**src/rtl/clkmeas.sv**
```systemverilog
// Clock ratio meter: measures period and high time of a slow input in clk cycles,
// flags timeouts (stalled) and a stable ratio (locked).
module clkmeas #(
  parameter int N     = 8,
  parameter int LOCKN = 4
) (
  input  logic         clk,
  input  logic         rst_n,
  input  logic         sig_i,
  output logic [N-1:0] period_o,
  output logic [N-1:0] high_o,
  output logic         valid_o,
  output logic         stalled_o,
  output logic         locked_o
);

  localparam logic [0:0]   IDLE   = 1'b0;
  localparam logic [0:0]   MEAS   = 1'b1;
  localparam logic [N-1:0] CNT_TO = {{(N-1){1'b1}}, 1'b0};
  localparam logic [7:0]   M_MAX  = 8'(LOCKN - 1);

  logic [2:0]   sync_q;
  logic [0:0]   state_q, state_d;
  logic [N-1:0] cnt_q, cnt_d;
  logic [N-1:0] hcnt_q, hcnt_d;
  logic [N-1:0] period_q, period_d;
  logic [N-1:0] high_q, high_d;
  logic         valid_q, valid_d;
  logic         stalled_q, stalled_d;
  logic         locked_q, locked_d;
  logic [7:0]   mcnt_q, mcnt_d;

  logic rise, fall;
  logic [N-1:0] cnt_inc;

  // sync_q[0]..[2] are the s1..s3 stages; edges are detected between s2 and s3
  assign rise    = sync_q[1] & ~sync_q[2];
  assign fall    = ~sync_q[1] & sync_q[2];
  assign cnt_inc = cnt_q + 1'b1;

  always_comb begin
    state_d   = state_q;
    cnt_d     = cnt_q;
    hcnt_d    = hcnt_q;
    period_d  = period_q;
    high_d    = high_q;
    valid_d   = 1'b0;
    stalled_d = stalled_q;
    locked_d  = locked_q;
    mcnt_d    = mcnt_q;
    case (state_q)
      IDLE: begin
        cnt_d = '0;
        if (rise) begin
          state_d = MEAS;
        end
      end
      MEAS: begin
        if (rise) begin
          period_d  = cnt_inc;
          high_d    = hcnt_q;
          valid_d   = 1'b1;
          stalled_d = 1'b0;
          cnt_d     = '0;
          // a zero previous period marks the first measurement of a run
          if ((cnt_inc == period_q) && (period_q != '0)) begin
            mcnt_d = (mcnt_q >= M_MAX) ? M_MAX : mcnt_q + 8'd1;
          end else begin
            mcnt_d = 8'd0;
          end
          locked_d = (mcnt_d == M_MAX);
        end else if (cnt_q == CNT_TO) begin
          period_d  = '0;
          high_d    = '0;
          valid_d   = 1'b1;
          stalled_d = 1'b1;
          locked_d  = 1'b0;
          mcnt_d    = 8'd0;
          cnt_d     = '0;
          state_d   = IDLE;
        end else begin
          cnt_d = cnt_inc;
          if (fall) begin
            hcnt_d = cnt_inc;
          end
        end
      end
      default: begin
        state_d = IDLE;
        cnt_d   = '0;
      end
    endcase
  end

  always_ff @(posedge clk or negedge rst_n) begin
    if (!rst_n) begin
      sync_q    <= 3'b000;
      state_q   <= IDLE;
      cnt_q     <= '0;
      hcnt_q    <= '0;
      period_q  <= '0;
      high_q    <= '0;
      valid_q   <= 1'b0;
      stalled_q <= 1'b0;
      locked_q  <= 1'b0;
      mcnt_q    <= 8'd0;
    end else begin
      sync_q    <= {sync_q[1:0], sig_i};
      state_q   <= state_d;
      cnt_q     <= cnt_d;
      hcnt_q    <= hcnt_d;
      period_q  <= period_d;
      high_q    <= high_d;
      valid_q   <= valid_d;
      stalled_q <= stalled_d;
      locked_q  <= locked_d;
      mcnt_q    <= mcnt_d;
    end
  end

  assign period_o  = period_q;
  assign high_o    = high_q;
  assign valid_o   = valid_q;
  assign stalled_o = stalled_q;
  assign locked_o  = locked_q;

endmodule

```
**config.mk**
```make
export PLATFORM = ihp-sg13g2
export DESIGN_NAME = clkmeas
export DESIGN_NICKNAME = d
export VERILOG_FILES = /design/src/rtl/clkmeas.sv
export SDC_FILE = /design/constraint.sdc
export NUM_CORES = 1
export LEC_CHECK = 0
export BUFFER_PORTS_ARGS = -buffer_cell sg13g2_buf_2
export CAP_MARGIN = 30
export CELL_PAD_IN_SITES_DETAIL_PLACEMENT = 2
export CELL_PAD_IN_SITES_GLOBAL_PLACEMENT = 2
export CORE_MARGIN = 17
export CORE_UTILIZATION = 42
export DETAILED_ROUTE_END_ITERATION = 6
export PLACE_DENSITY = 0.9
export RECOVER_POWER = 100
export SYNTH_ARGS = -nofsm -noshare
export SYNTH_HDL_FRONTEND = slang
export SYNTH_SLANG_ARGS = --single-unit
```
**constraint.sdc**
```tcl
create_clock -name clk -period 1.95 [get_ports clk]
set_input_delay 0.0975 -clock clk [delete_from_list [all_inputs] [get_ports clk]]
set_output_delay 0.0975 -clock clk [all_outputs]
set_load 0.005 [all_outputs]
```
# Word level (Yosys, flattened, before mapping)
# Index checks and enable logic that the tools add are counted.
[classes]
eq_ne = 3
n_lt_le_gt_ge = 1
add_sub_neg = 2
muxes = 22
bitwise_logic = 7
n_reduce_logical = 5
[op_table]
columns = ["op", "count"]
rows = [
  ["2-to-1 mux 8 bit", 10],
  ["adder 8 x 1 -> 8 bit, second input constant", 2],
  ["one-hot mux 8 bit (2 select lines)", 1],
  ["2-to-1 mux 1 bit", 10],
  ["== test 8 x 2 -> 1 bit, second input constant", 1],
  ["== test 8 bit", 1],
  ["== test 8 bit, second input constant", 1],
  ["greater-or-equal comparator 8 x 2 -> 1 bit, second input constant", 1],
  ["nonzero test 8 bit", 1],
  ["inverter 1 bit", 5],
  ["AND reduction 4 bit", 1],
  ["bitwise AND 1 bit", 2],
  ["one-hot mux 1 bit (2 select lines)", 1],
  ["AND reduction 2 bit", 1],
  ["nonzero test 2 bit", 1],
  ["logical AND 1 bit", 1],
]
[word_totals]
inputBits = 3
register_bits = 47
wordCells = 50

# Longest topological paths before layout
# Gate-level depths: netlist of run 1.
[depth]
word_depth = 8
depth_mapped = 9
mapped_depth_nobuf = 6

# Worst setup path after synthesis of run 1
# No wires, ideal clock.
[synth_path]
kind = "reg2reg"
startpoint = "register cnt_q[0]"
endpoint = "register locked_q, in the netlist locked_o"
setup_time_ns = 0.130
t_required_ns = 1.820
setup_slack_ns = 0.832
path_stages_with_launch = 8
arrival_ns = 0.989
path_cell_list = "dfrbpq_1 -> buf_8 -> nand4_1 -> nand3b_1 -> nand3_1 -> nor3_2 -> nand4_1 -> o21ai_1"
[synth_between]
elab_chain_len = 8
[synth_lines]
columns = ["item", "line_no", "text"]
rows = [
  ["from (decl)", "24", "logic [N-1:0] cnt_q, cnt_d;"],
  ["from (signal assigned)", "110", "cnt_q <= cnt_d;"],
  ["adder 8 x 1 -> 8 bit", "39", "assign cnt_inc = cnt_q + 1'b1;"],
  ["== test 8 bit", "66", "if ((cnt_inc == period_q) && (period_q != '0)) begin"],
  ["logical AND 1 bit", "66", ""],
  ["2-to-1 mux 8 bit", "66", ""],
  ["2-to-1 mux 8 bit", "59", "if (rise) begin"],
  ["2-to-1 mux 8 bit", "51", "case (state_q)"],
  ["== test 8 x 2 -> 1 bit", "71", "locked_d = (mcnt_d == M_MAX);"],
  ["2-to-1 mux 1 bit", "59", ""],
  ["to (signal assigned)", "116", "locked_q <= locked_d;"],
  ["to (decl)", "30", "logic locked_q, locked_d;"],
]
# Several ways; a longest one is shown, not always the timed one. The select of a mux whose other input is x is not followed.
# A chain may end at the register's enable or synchronous reset.

# Worst setup path in the final report of run 1
[layout_path]
startpoint = "register cnt_q[3]"
endpoint = "register high_q[3], in the netlist high_o[3]"
[layout_between]
elab_chain_len = 3
[layout_lines]
columns = ["item", "line_no", "text"]
rows = [
  ["== test 8 bit", "72", "end else if (cnt_q == CNT_TO) begin"],
  ["nonzero test 2 bit (no source line)", "-", ""],
  ["AND reduction 2 bit (no source line)", "-", ""],
  ["to (signal assigned)", "113", "high_q <= high_d;"],
  ["to (decl)", "27", "logic [N-1:0] high_q, high_d;"],
]
# No other way between the ends.

==> results of run 1 <==
repair_timing:
| item | CTS | global route |
|---|---|---|
| hold endpoints to repair | 1 | 0 |
| hold buffers | 1 | 0 |
| setup buffers | 0 | 0 |
metal layers:
metal | routed length (µm) | part of all wire [%]
Metal4 | 160 | 2.3
Metal2 | 4030 | 59
Metal3 | 2670 | 39
Metal5 | 0 | 0
report_power, final:
part	switching [W]	total, W	internal, W
logic	0.000177	0.000305	0.000128
registers	0.0000896	0.00141	0.00132
clock network	0.000199	0.000379	0.000180
total	0.000466	0.00209	0.00162
flip-flops by register name (all words and copies together) (netlist names):
register / count
state_q: 1
high_o: 8
valid_o: 1
hcnt_q: 8
period_o: 8
stalled_o: 1
cnt_q: 8
sync_q: 3
mcnt_q: 2
locked_o: 1
area by class of cell:
cell class / instances / area (µm²) / share of cell area [%]
Clock buffer: 9 / 131 / 3.46
Inverter: 13 / 70.8 / 1.87
Sequential cell: 41 / 2010 / 53.2
Multi-Input combinational cell: 130 / 1240 / 32.9
Timing Repair Buffer: 38 / 287 / 7.59
Clock inverter: 7 / 38.1 / 1.01
cell usage in the layout (no fill, tap or decap), types with 2 or more instances in the layout:
cell type  instances
buf_1             36
xnor2_1            4
inv_1             20
a22oi_1            4
buf_4              9
nand3b_1           3
o21ai_1           31
nor3_1             3
nand2_1           15
nand4_1            2
xor2_1             6
nor4_1             5
a21o_1             2
nor2_1            12
a21oi_1            4
nand3_1           22
nand2b_1           6
dfrbpq_1          41
nor2b_1            5
metrics by stage:
| step | total power [W] | setup WS [ns] | std cells | util (%) |
|---|---|---|---|---|
| detailed placement | 0.00174 | 0.497 | 221 | 46.5 |
| floorplan | 0.00162 | 0.832 | 194 | - |
| global route | 0.00219 | 0.212 | 238 | 48.1 |
| global placement | 0.00173 | 0.533 | 221 | 46.5 |
| finish | 0.00209 | 0.389 | 238 | 48.1 |
| CTS | 0.00212 | 0.475 | 238 | 48.8 |
cell families (layout without fill, tap and decap cells):
| group | count (synthesis) | in the layout | share of synthesized area [%] |
|---|---|---|---|
| buf+inv | 23 | 67 | 5.36 |
| xor+xnor | 10 | 10 | 4.20 |
| simple gates | 78 | 78 | 20.5 |
| flops | 41 | 41 | 58.2 |
| compound gates | 41 | 41 | 11.2 |
| mux | 1 | 1 | 0.526 |
final timing paths:
| path | startpoint | to | cells after the start |
|---|---|---|---|
| min in group clk | sync_q[0] | sync_q[1] | 0 |
| max in group asynchronous | rst_n | period_o[2] | 3 |
| hold / removal | rst_n | hcnt_q[6] | 1 |
| setup / recovery | cnt_q[3] | high_o[3] | 7 |
| setup reg to reg | cnt_q[3] | high_o[3] | 7 |
| hold reg to reg | sync_q[0] | sync_q[1] | 0 |
==> key figures, run 1 <==
Logic synthesis
  • Syn Area/Cell: 17.8 µm²
  • Cell variety after synth: 28
  • Most frequent cell after synthesis: dfrbpq_1
  • Ranking of synthesized cells by area: dfrbpq_1 (58%), o21ai_1 (8.1%), nand3_1 (5.8%)
  • Yosys warning total: 1
  • Gate Count Post-Synth: 194
  • Synth cell count leaders: dfrbpq_1 (41), o21ai_1 (31), nand3_1 (22)
  • Top cell type's share of synthesized area: 58.2%
  • Post-Syn Nets: approximately 200
  • Synth area leader: dfrbpq_1
  • Seq/Total Area, Yosys: 58.2%
  • Flops & latches, synth: 41
  • Post-Syn Area: 3450 µm²
  • Synth Flop Type: dfrbpq_1

Floorplan
  • N_taps: 0
  • Ports: 22
  • Core area: 7850 µm²
  • Die X: 125 µm
  • Die Y: between 100 and 150 µm
  • Die area: 15500 µm²
  • Row cnt: 23
  • Starting Density: 44.0%

Clock network
  • CTS tree: built
  • Clk slew on worst S/H paths: 0.04 ns
  • CTS resizes: 0
  • H-tree depth: 3
  • Longest Clk Path Bufs: 2
  • Clock Latency Late Sink: 0.24 ns
  • CTS buffer count: 9
  • Clock sinks: 41
  • CTS root buf: buf_4

Final layout
  • Final instance area: 3780 µm²
  • Synth-to-layout area growth: 9.35%
  • Share of cells above drive strength 1: 5.46%
  • Filler Cells Inserted: 507
  • # diodes: 0
  • Nets: 236

Drt
  • Drt first pass iters: 4
  • Final ANT Viol Nets: 0
  • DRC viols: 0
  • Drt via density: 6.32
  • DR iter-0 viols: 90
  • Vias: 1503
  • Routed wire per std cell: 28.8 µm
  • Final WL: 6.86 mm

STA
  • Max Clk Rate: 640 MHz
  • Final slew viol count: 0
  • Setup violators final: 0
  • Relative slew slack: approximately 88%
  • Final hold slack: about 0.19 ns
  • TNS Setup: 0 ns
  • Final period utilization: 80.1%
  • RSZ-0062 raised after global routing: no
  • Crit path time final: roughly 1.6 ns
  • Final hold vios: 0
  • Max-fanout violation count: 0
  • Worst-Margin Slew: between 0.2 and 0.3 ns
  • Final clock skew: 0.00359 ns

GRT
  • GR Util Metal4: less than 1%
  • Total GRT Usage: 6.58%
  • First-pass GRT wire length: between 10 and 15 mm
  • Largest net degree at the start of global routing: 9
  • GRT overflow: 0
  • Metal3 usage: 9.05%
  • Metal2 Use GR: between 10% and 20%
  • GRT busiest layer: Metal2
  • Number of global-route vias before repair: 1579
  • Initial antenna violation count: 0

Setup path
  • Worst-path cell chain: nand3_1 -> nor4_1 -> nand2_1 -> buf_1 -> buf_1 -> nand3_1 -> o21ai_1
  • Worst path required time: just over 2 ns
  • Critical Path AT: ~1.7 ns
  • Worst Setup Start Kind: register
  • Crit Path Max Fanout: 8
  • Worst path bufs/invs: 2
  • CP Class: register to register
  • Max incr delay on CP: 0.28 ns
  • Slowest CP cell: nand2_1
  • Nature of the critical path endpoint: register
  • Reg2reg setup slack: about 0.39 ns
  • CP top delay family: simple AND/OR/NAND/NOR gates

Power and ir drop
  • Worst vdd ir: 4240 µV
  • Leakage: 264 nW
  • Pwr/cell area: 554 nW/µm²

Placement
  • PortBufs: 21
  • GP Congestion: roughly 0.46
  • Post-placement cell area: between 3000 and 4000 µm²
  • HPWL Detailed: about 5.1 mm

Run
  • Max Cap Viol: 0

Status
  • Status: complete, no violations

Min path
  • HP Class: primary input to async pin
Power figures use the tool's default switching activity.
==> run 2, diff against run 1 <==
- ABC_AREA: not set -> 1
- CORE_UTILIZATION: 42 -> 34
- PLACE_DENSITY: 0.9 -> 0.8
- clock period: 1.95 -> 1.4 ns (I/O delays scaled with it)
==> key figures, run 2 <==
Status
  • Status: complete, no violations

GRT
  • Initial antenna violation count: 0 (unchanged)
  • GRT overflow: 0 (unchanged)
  • Total GRT Usage: 5.58% (-1.0 points)
  • Largest net degree at the start of global routing: 9 (unchanged)
  • First-pass GRT wire length: 10.8 mm (-2.0%)
  • Number of global-route vias before repair: 1671 (+5.8%)

Setup path
  • Reg2reg setup slack: 0.13 ns (-0.26 ns)
  • Crit. Startpoint: cnt_q[1]
  • Max incr delay on CP: 0.26 ns (-0.02 ns)
  • CP Class: register to register
  • Worst path required time: 1.51 ns (-0.56 ns)
  • Slowest CP cell: dfrbpq_1
  • Worst-path cell chain: nand2_2 -> nor2_2 -> nand3_1 -> nand2_2 -> nand2_2 -> nand2_1 -> nand2_1 -> nor2_2 -> nand2_2 -> a21oi_2
  • CP top delay family: simple AND/OR/NAND/NOR gates
  • FF-to-FF Start: cnt_q[1]
  • R2R depth: 10 (+3)
  • Worst Setup Start Kind: register
  • Nature of the critical path endpoint: register
  • Worst path bufs/invs: 0 (-2)
  • Worst r2r dst: mcnt_q[0]
  • Crit Path Max Fanout: 6 (-2)
  • WP depth: 10 (+3)
  • Most used cell, CP: nand2_2
  • Critical Path AT: 1.38 ns (-0.30 ns)

Power and ir drop
  • Sw Pwr: 0.000640 W (+37%)
  • Comb pwr share: 15.4% (+0.8 points)
  • Worst vdd ir: 9580 µV (+130%)
  • Pint: 0.00229 W (+41%)
  • Power share of the clock group: 18.0% (about the same)
  • Total power: 0.00293 W (+40%)
  • Leakage: 354 nW (+34%)
  • Seq pwr share: 66.6% (-0.7 points)
  • Sw frac: 21.8% (-0.48 points)
  • Pwr/cell area: 762 nW/µm² (+38%)

Floorplan
  • Die X: 134 µm (+7.2%)
  • Die area: 17900 µm² (+15%)
  • Core area: 9390 µm² (+20%)
  • Row cnt: 25 (+8.7%)
  • N_taps: 0 (unchanged)
  • Starting Density: 36.0% (-8.0 points)
  • Ports: 22 (unchanged)
  • Die Y: 134 µm (+7.2%)

Final layout
  • Fin cells: 264 (+11%)
  • Nets: 262 (+11%)
  • Filler Cells Inserted: 641 (+26%)
  • # diodes: 0 (unchanged)
  • Post-layout util: 41.0% (-7.1 points)
  • Synth-to-layout area growth: 14.0%
  • Leading cell types in the layout, fill and taps excluded: nand2_1 (45), buf_1 (44), dfrbpq_1 (40)
  • Share of cells above drive strength 1: 11.7% (+6.3 points)
  • Commonest non-fill, non-tap cell in the layout: nand2_1

Drt
  • DR WL Metal3: 2.95 mm (+11%)
  • Metal2 WL: 3.64 mm (-9.7%)
  • Final WL: 6.73 mm (-1.9%)
  • DR iter-0 viols: 63 (-30%)
  • Metal4 wire length: 137 µm (-14%)
  • Drt via density: 5.53 (-12%)
  • Final ANT Viol Nets: 0 (unchanged)
  • Routed wire per std cell: 25.5 µm (-12%)
  • Vias: 1461 (-2.8%)
  • DRC viols: 0 (unchanged)
  • Drt first pass iters: 4 (unchanged)

STA
  • Final hold slack: 0.124 ns (-0.0639 ns)
  • Setup violators final: 0 (unchanged)
  • TNS Setup: 0 ns (unchanged)
  • Crit path time final: 1.27 ns (-0.294 ns)
  • Relative slew slack: 91.0% (+2.7 points)
  • Final period utilization: 90.6% (+10 points)
  • Final clock skew: 0.00483 ns (+0.00124 ns)
  • Worst-Margin Slew: 0.227 ns (-0.0669 ns)
  • Max-fanout violation count: 0 (unchanged)
  • Final slew viol count: 0 (unchanged)
  • RSZ-0062 raised after global routing: no
  • Max Clk Rate: 789 MHz (+23%)
  • Final hold vios: 0 (unchanged)

Logic synthesis
  • Post-Syn Area: 3380 µm² (-2.2%)
  • Synth cell count leaders: nand2_1 (46), dfrbpq_1 (41), inv_1 (30)
  • Ranking of synthesized cells by area: dfrbpq_1 (59%), nand2_1 (9.9%), o21ai_1 (5.9%)
  • Flops & latches, synth: 41 (unchanged)
  • Top cell type's share of synthesized area: 59.5% (+1.3 points)
  • Gate Count Post-Synth: 204 (+5.2%)
  • Yosys warning total: 1 (unchanged)
  • Post-Syn Nets: 207 (+5.1%)
  • Most frequent cell after synthesis: nand2_1
  • Seq/Total Area, Yosys: 59.5% (+1.3 points)
  • Synth Flop Type: dfrbpq_1
  • Syn Area/Cell: 16.6 µm² (-7.0%)
  • Cell variety after synth: 22 (-21%)
  • Synth area leader: dfrbpq_1

Clock network
  • CTS buffer count: 9 (unchanged)
  • CTS root buf: buf_4
  • H-tree depth: 3 (unchanged)
  • Clock Latency Late Sink: 0.23 ns (about the same)
  • Longest Clk Path Bufs: 2 (unchanged)
  • CTS tree: built
  • Clk slew on worst S/H paths: 0.05 ns (about the same)
  • Clock sinks: 41 (unchanged)

Placement
  • HPWL Detailed: 5.36 mm (+6.0%)
  • Placed Cells: 241 (+9.0%)
  • GP Congestion: 0.465 (+1.3%)
  • PortBufs: 21 (unchanged)

Run
  • Max Cap Viol: 0 (unchanged)

Min path
  • HP Class: primary input to async pin
-- run 2: worst max path at each step --
stage                            to  slack [ns]
after floorplan           mcnt_q[1]        0.29
after global placement    hcnt_q[1]        0.08
after detailed placement  hcnt_q[1]        0.06
after CTS                 hcnt_q[1]        0.04
after global routing      mcnt_q[1]        0.03
final                     mcnt_q[0]        0.13
-- run 2: power groups by stage --
stage               registers [W]  clock network [W]  logic [W]
global placement          0.00197                  0   0.000459
detailed placement        0.00198                  0   0.000475
global route              0.00197           0.000597   0.000520
finish                    0.00195           0.000529   0.000451
CTS                       0.00196           0.000549   0.000481
floorplan                 0.00195                  0   0.000285
-- run 2: timing repair --
| action | CTS | global route |
|---|---|---|
| resized for setup | 0 | 4 |
| hold endpoints to repair | 1 | 0 |
| setup buffers | 0 | 6 |
| hold buffers | 1 | 0 |
| endpoints found under the setup margin | 0 | 11 |
-- run 2: through the flow --
| stage | area [µm²] | worst slack [ns] |
|---|---|---|
| 4_1_cts | 3840 | 0.0362 |
| 5_1_grt | 3850 | 0.0313 |
| 3_5_place_dp | 3650 | 0.0566 |
| 2_1_floorplan | 3380 | 0.289 |
| 3_3_place_gp | 3650 | 0.0849 |
| 6_report | 3850 | 0.132 |
-- run 2: cell type report --
class	instances	area, µm²	area share, %
clock buffers	9	131	3.39
clock inverters	7	38.1	0.990
repair buffers	48	363	9.43
flip-flops and latches	41	2010	52.2
inverters	31	171	4.43
multi-input cells	128	1140	29.5
-- run 2: worst register-to-register path: cells and delay by family (launching register included) --
family | cells | stage delay [ns]
simple gates | 9 | 0.81
flops | 1 | 0.26
compound gates | 1 | 0.07
-- run 2: logic make-up after synthesis --
family                 Yosys count  share of synthesized area (%)
buffers and inverters           35                           6.99
AO/OA/AOI/OAI                   30                           8.38
XOR/XNOR                         6                           2.58
flip-flops                      41                           59.5
AND/OR/NAND/NOR                 92                           22.6
-- run 2: routing by layer --
layer | share of wire, % | up-vias | GRT usage, %
Metal1 | - | 785 | -
Metal2 | 54 | 664 | 13.5
Metal3 | 44 | 12 | 9.00
Metal4 | 2.0 | 0 | 0.393
Metal5 | 0 | - | 0
==> run 3, diff against run 2 <==
- CORE_UTILIZATION: 34 -> 41
- PLACE_DENSITY: 0.8 -> 0.9
- clock period: 1.4 -> 1.6 ns (I/O delays scaled with it)
==> key figures, run 3 (synthesis gave the netlist of run 2 again) <==
Setup path
  • Crit Path Max Fanout: 8 (+2)
  • Most used cell, CP: nand2_2
  • R2R depth: 9 (-1)
  • Worst-path cell chain: nand2_2 -> nor2_2 -> nand3_1 -> nand2_1 -> nand2_2 -> xnor2_1 -> nor2_1 -> nand2_2 -> a21oi_2
  • Slowest CP cell: dfrbpq_1
  • Worst Setup Start Kind: register
  • Worst path required time: 1.71 ns (+0.20 ns)
  • Max incr delay on CP: 0.28 ns (+0.02 ns)
  • Crit. Startpoint: cnt_q[0]
  • FF-to-FF Start: cnt_q[0]
  • Critical Path AT: 1.50 ns (+0.12 ns)
  • Worst r2r dst: mcnt_q[0]
  • Nature of the critical path endpoint: register
  • CP Class: register to register
  • Reg2reg setup slack: 0.21 ns (+0.08 ns)

Drt
  • Routed wire per std cell: 25.9 µm (+1.5%)
  • DR WL Metal3: 2.86 mm (-3.3%)
  • Vias: 1437 (-1.6%)
  • Metal2 WL: 3.68 mm (+1.2%)
  • Final ANT Viol Nets: 0 (unchanged)
  • DR iter-0 viols: 76 (+21%)
  • Final WL: 6.60 mm (-1.9%)
  • Drt via density: 5.64 (+1.8%)
  • Drt first pass iters: 4 (unchanged)
  • DRC viols: 0 (unchanged)
  • Metal4 wire length: 60 µm (-56%)

Final layout
  • Commonest non-fill, non-tap cell in the layout: nand2_1
  • Share of cells above drive strength 1: 11.0% (-0.76 points)
  • Multi-input logic area: 1130 µm² (-0.64%)
  • Reg area: 2010 µm² (about the same)
  • # diodes: 0 (unchanged)
  • Filler Cells Inserted: 531 (-17%)
  • Leading cell types in the layout, fill and taps excluded: nand2_1 (46), dfrbpq_1 (41), inv_1 (37)
  • Post-layout util: 48.1% (+7.1 points)
  • Nets: 253 (-3.4%)
  • Synth-to-layout area growth: 11.8%

Clock network
  • CTS root buf: buf_4
  • CTS resizes: 0 (unchanged)
  • Clk slew on worst S/H paths: 0.05 ns (about the same)
  • CTS tree: built
  • H-tree depth: 3 (unchanged)
  • Longest Clk Path Bufs: 2 (unchanged)
  • Clock Latency Late Sink: 0.24 ns (about the same)
  • CTS buffer count: 9 (unchanged)
  • Clock sinks: 41 (unchanged)

STA
  • Max Clk Rate: 720 MHz (-8.7%)
  • RSZ-0062 raised after global routing: no
  • Crit path time final: 1.39 ns (+0.121 ns)
  • TNS Setup: 0 ns (unchanged)
  • Final slew viol count: 0 (unchanged)
  • Final clock skew: 0.00559 ns (+0.000753 ns)
  • Final period utilization: 86.8% (-3.8 points)
  • Final hold vios: 0 (unchanged)
  • Worst-Margin Slew: 0.244 ns (+0.0172 ns)
  • Relative slew slack: 90.3% (-0.69 points)
  • Max-fanout violation count: 0 (unchanged)
  • Setup violators final: 0 (unchanged)

GRT
  • GRT overflow: 0 (unchanged)
  • Total GRT Usage: 6.37% (+0.79 points)
  • Largest net degree at the start of global routing: 9 (unchanged)
  • Initial antenna violation count: 0 (unchanged)
  • First-pass GRT wire length: 10.7 mm (-0.20%)
  • Number of global-route vias before repair: 1671 (unchanged)

Floorplan
  • Row cnt: 23 (-8.0%)
  • Die area: 15600 µm² (-13%)
  • Starting Density: 43.0% (+7.1 points)
  • N_taps: 0 (unchanged)
  • Ports: 22 (unchanged)
  • Die X: 125 µm (-6.7%)
  • Die Y: 125 µm (-6.7%)
  • Core area: 7850 µm² (-16%)

Power and ir drop
  • Power share of the clock group: 18.1% (about the same)
  • Sw Pwr: 0.000564 W (-12%)
  • Pwr/cell area: 680 nW/µm² (-11%)
  • Leakage: 260 nW (-26%)
  • Sw frac: 22.0% (+0.18 points)
  • Comb pwr share: 15.2% (-0.2 points)
  • Pint: 0.00200 W (-13%)
  • Seq pwr share: 66.7% (about the same)
  • Worst vdd ir: 13400 µV (+40%)

Run
  • Max Cap Viol: 0 (unchanged)

Placement
  • PortBufs: 21 (unchanged)
  • GP Congestion: 0.467 (+0.43%)
  • HPWL Detailed: 4.99 mm (-6.9%)

Min path
  • HP Class: primary input to async pin

Status
  • Status: complete, no violations
[run 3: how the worst max path moves through the flow]
stage / slack [ns] / end
2_1_floorplan: 0.49 / mcnt_q[1]
3_3_place_gp: 0.23 / hcnt_q[6]
3_5_place_dp: 0.19 / hcnt_q[1]
4_1_cts: 0.15 / hcnt_q[1]
5_1_grt: 0.04 / mcnt_q[0]
6_report: 0.21 / mcnt_q[0]
[run 3: worst max-delay path: cells and delay by family (launching register included)]
| kind | cells | cell delay (ns) |
|---|---|---|
| and+or+nand+nor | 7 | 0.79 |
| AOI/OAI and AO/OA | 1 | 0.06 |
| DFF | 1 | 0.28 |
| xor gates and xnor gates | 1 | 0.13 |
[run 3: layout make-up]
class	count	share of cell area, %
Sequential cell	41	53.2
Clock inverter	7	1.01
Inverter	31	4.52
Timing Repair Buffer	39	7.88
Multi-Input combinational cell	128	29.9
Clock buffer	9	3.46
[run 3: metrics by stage]
step / power (W) / cell area [µm²] / setup slack, ns / hold WS, ns / cells
2_1_floorplan: 0.00196 / 3380 / 0.489 / 0.112 / 204
3_3_place_gp: 0.00211 / 3590 / 0.226 / 0.172 / 233
3_5_place_dp: 0.00213 / 3590 / 0.192 / 0.172 / 233
4_1_cts: 0.00260 / 3780 / 0.150 / 0.0781 / 250
5_1_grt: 0.00270 / 3770 / 0.0388 / 0.144 / 255
6_report: 0.00256 / 3770 / 0.211 / 0.148 / 255
[run 3: timing repair]
item,4_1_cts,5_1_grt
setup endpoints to repair,0,2
hold endpoints to repair,1,0
setup buffers,0,5
hold buffers,1,0
[run 3: per-layer routing]
| metal | vias to the layer above | share of wire (%) | global-route usage, % |
|---|---|---|---|
| Metal1 | 770 | - | - |
| Metal2 | 651 | 56 | 16.9 |
| Metal3 | 16 | 43 | 9.51 |
| Metal4 | 0 | 0.91 | 0 |
| Metal5 | - | 0 | 0 |
[run 3: power groups by stage]
stage	Sequential [W]	Clock, W	Combinational, W
6_report	0.00171	0.000464	0.000390
5_1_grt	0.00173	0.000522	0.000445
4_1_cts	0.00171	0.000473	0.000409
3_5_place_dp	0.00173	0	0.000401
3_3_place_gp	0.00172	0	0.000389
2_1_floorplan	0.00171	0	0.000249
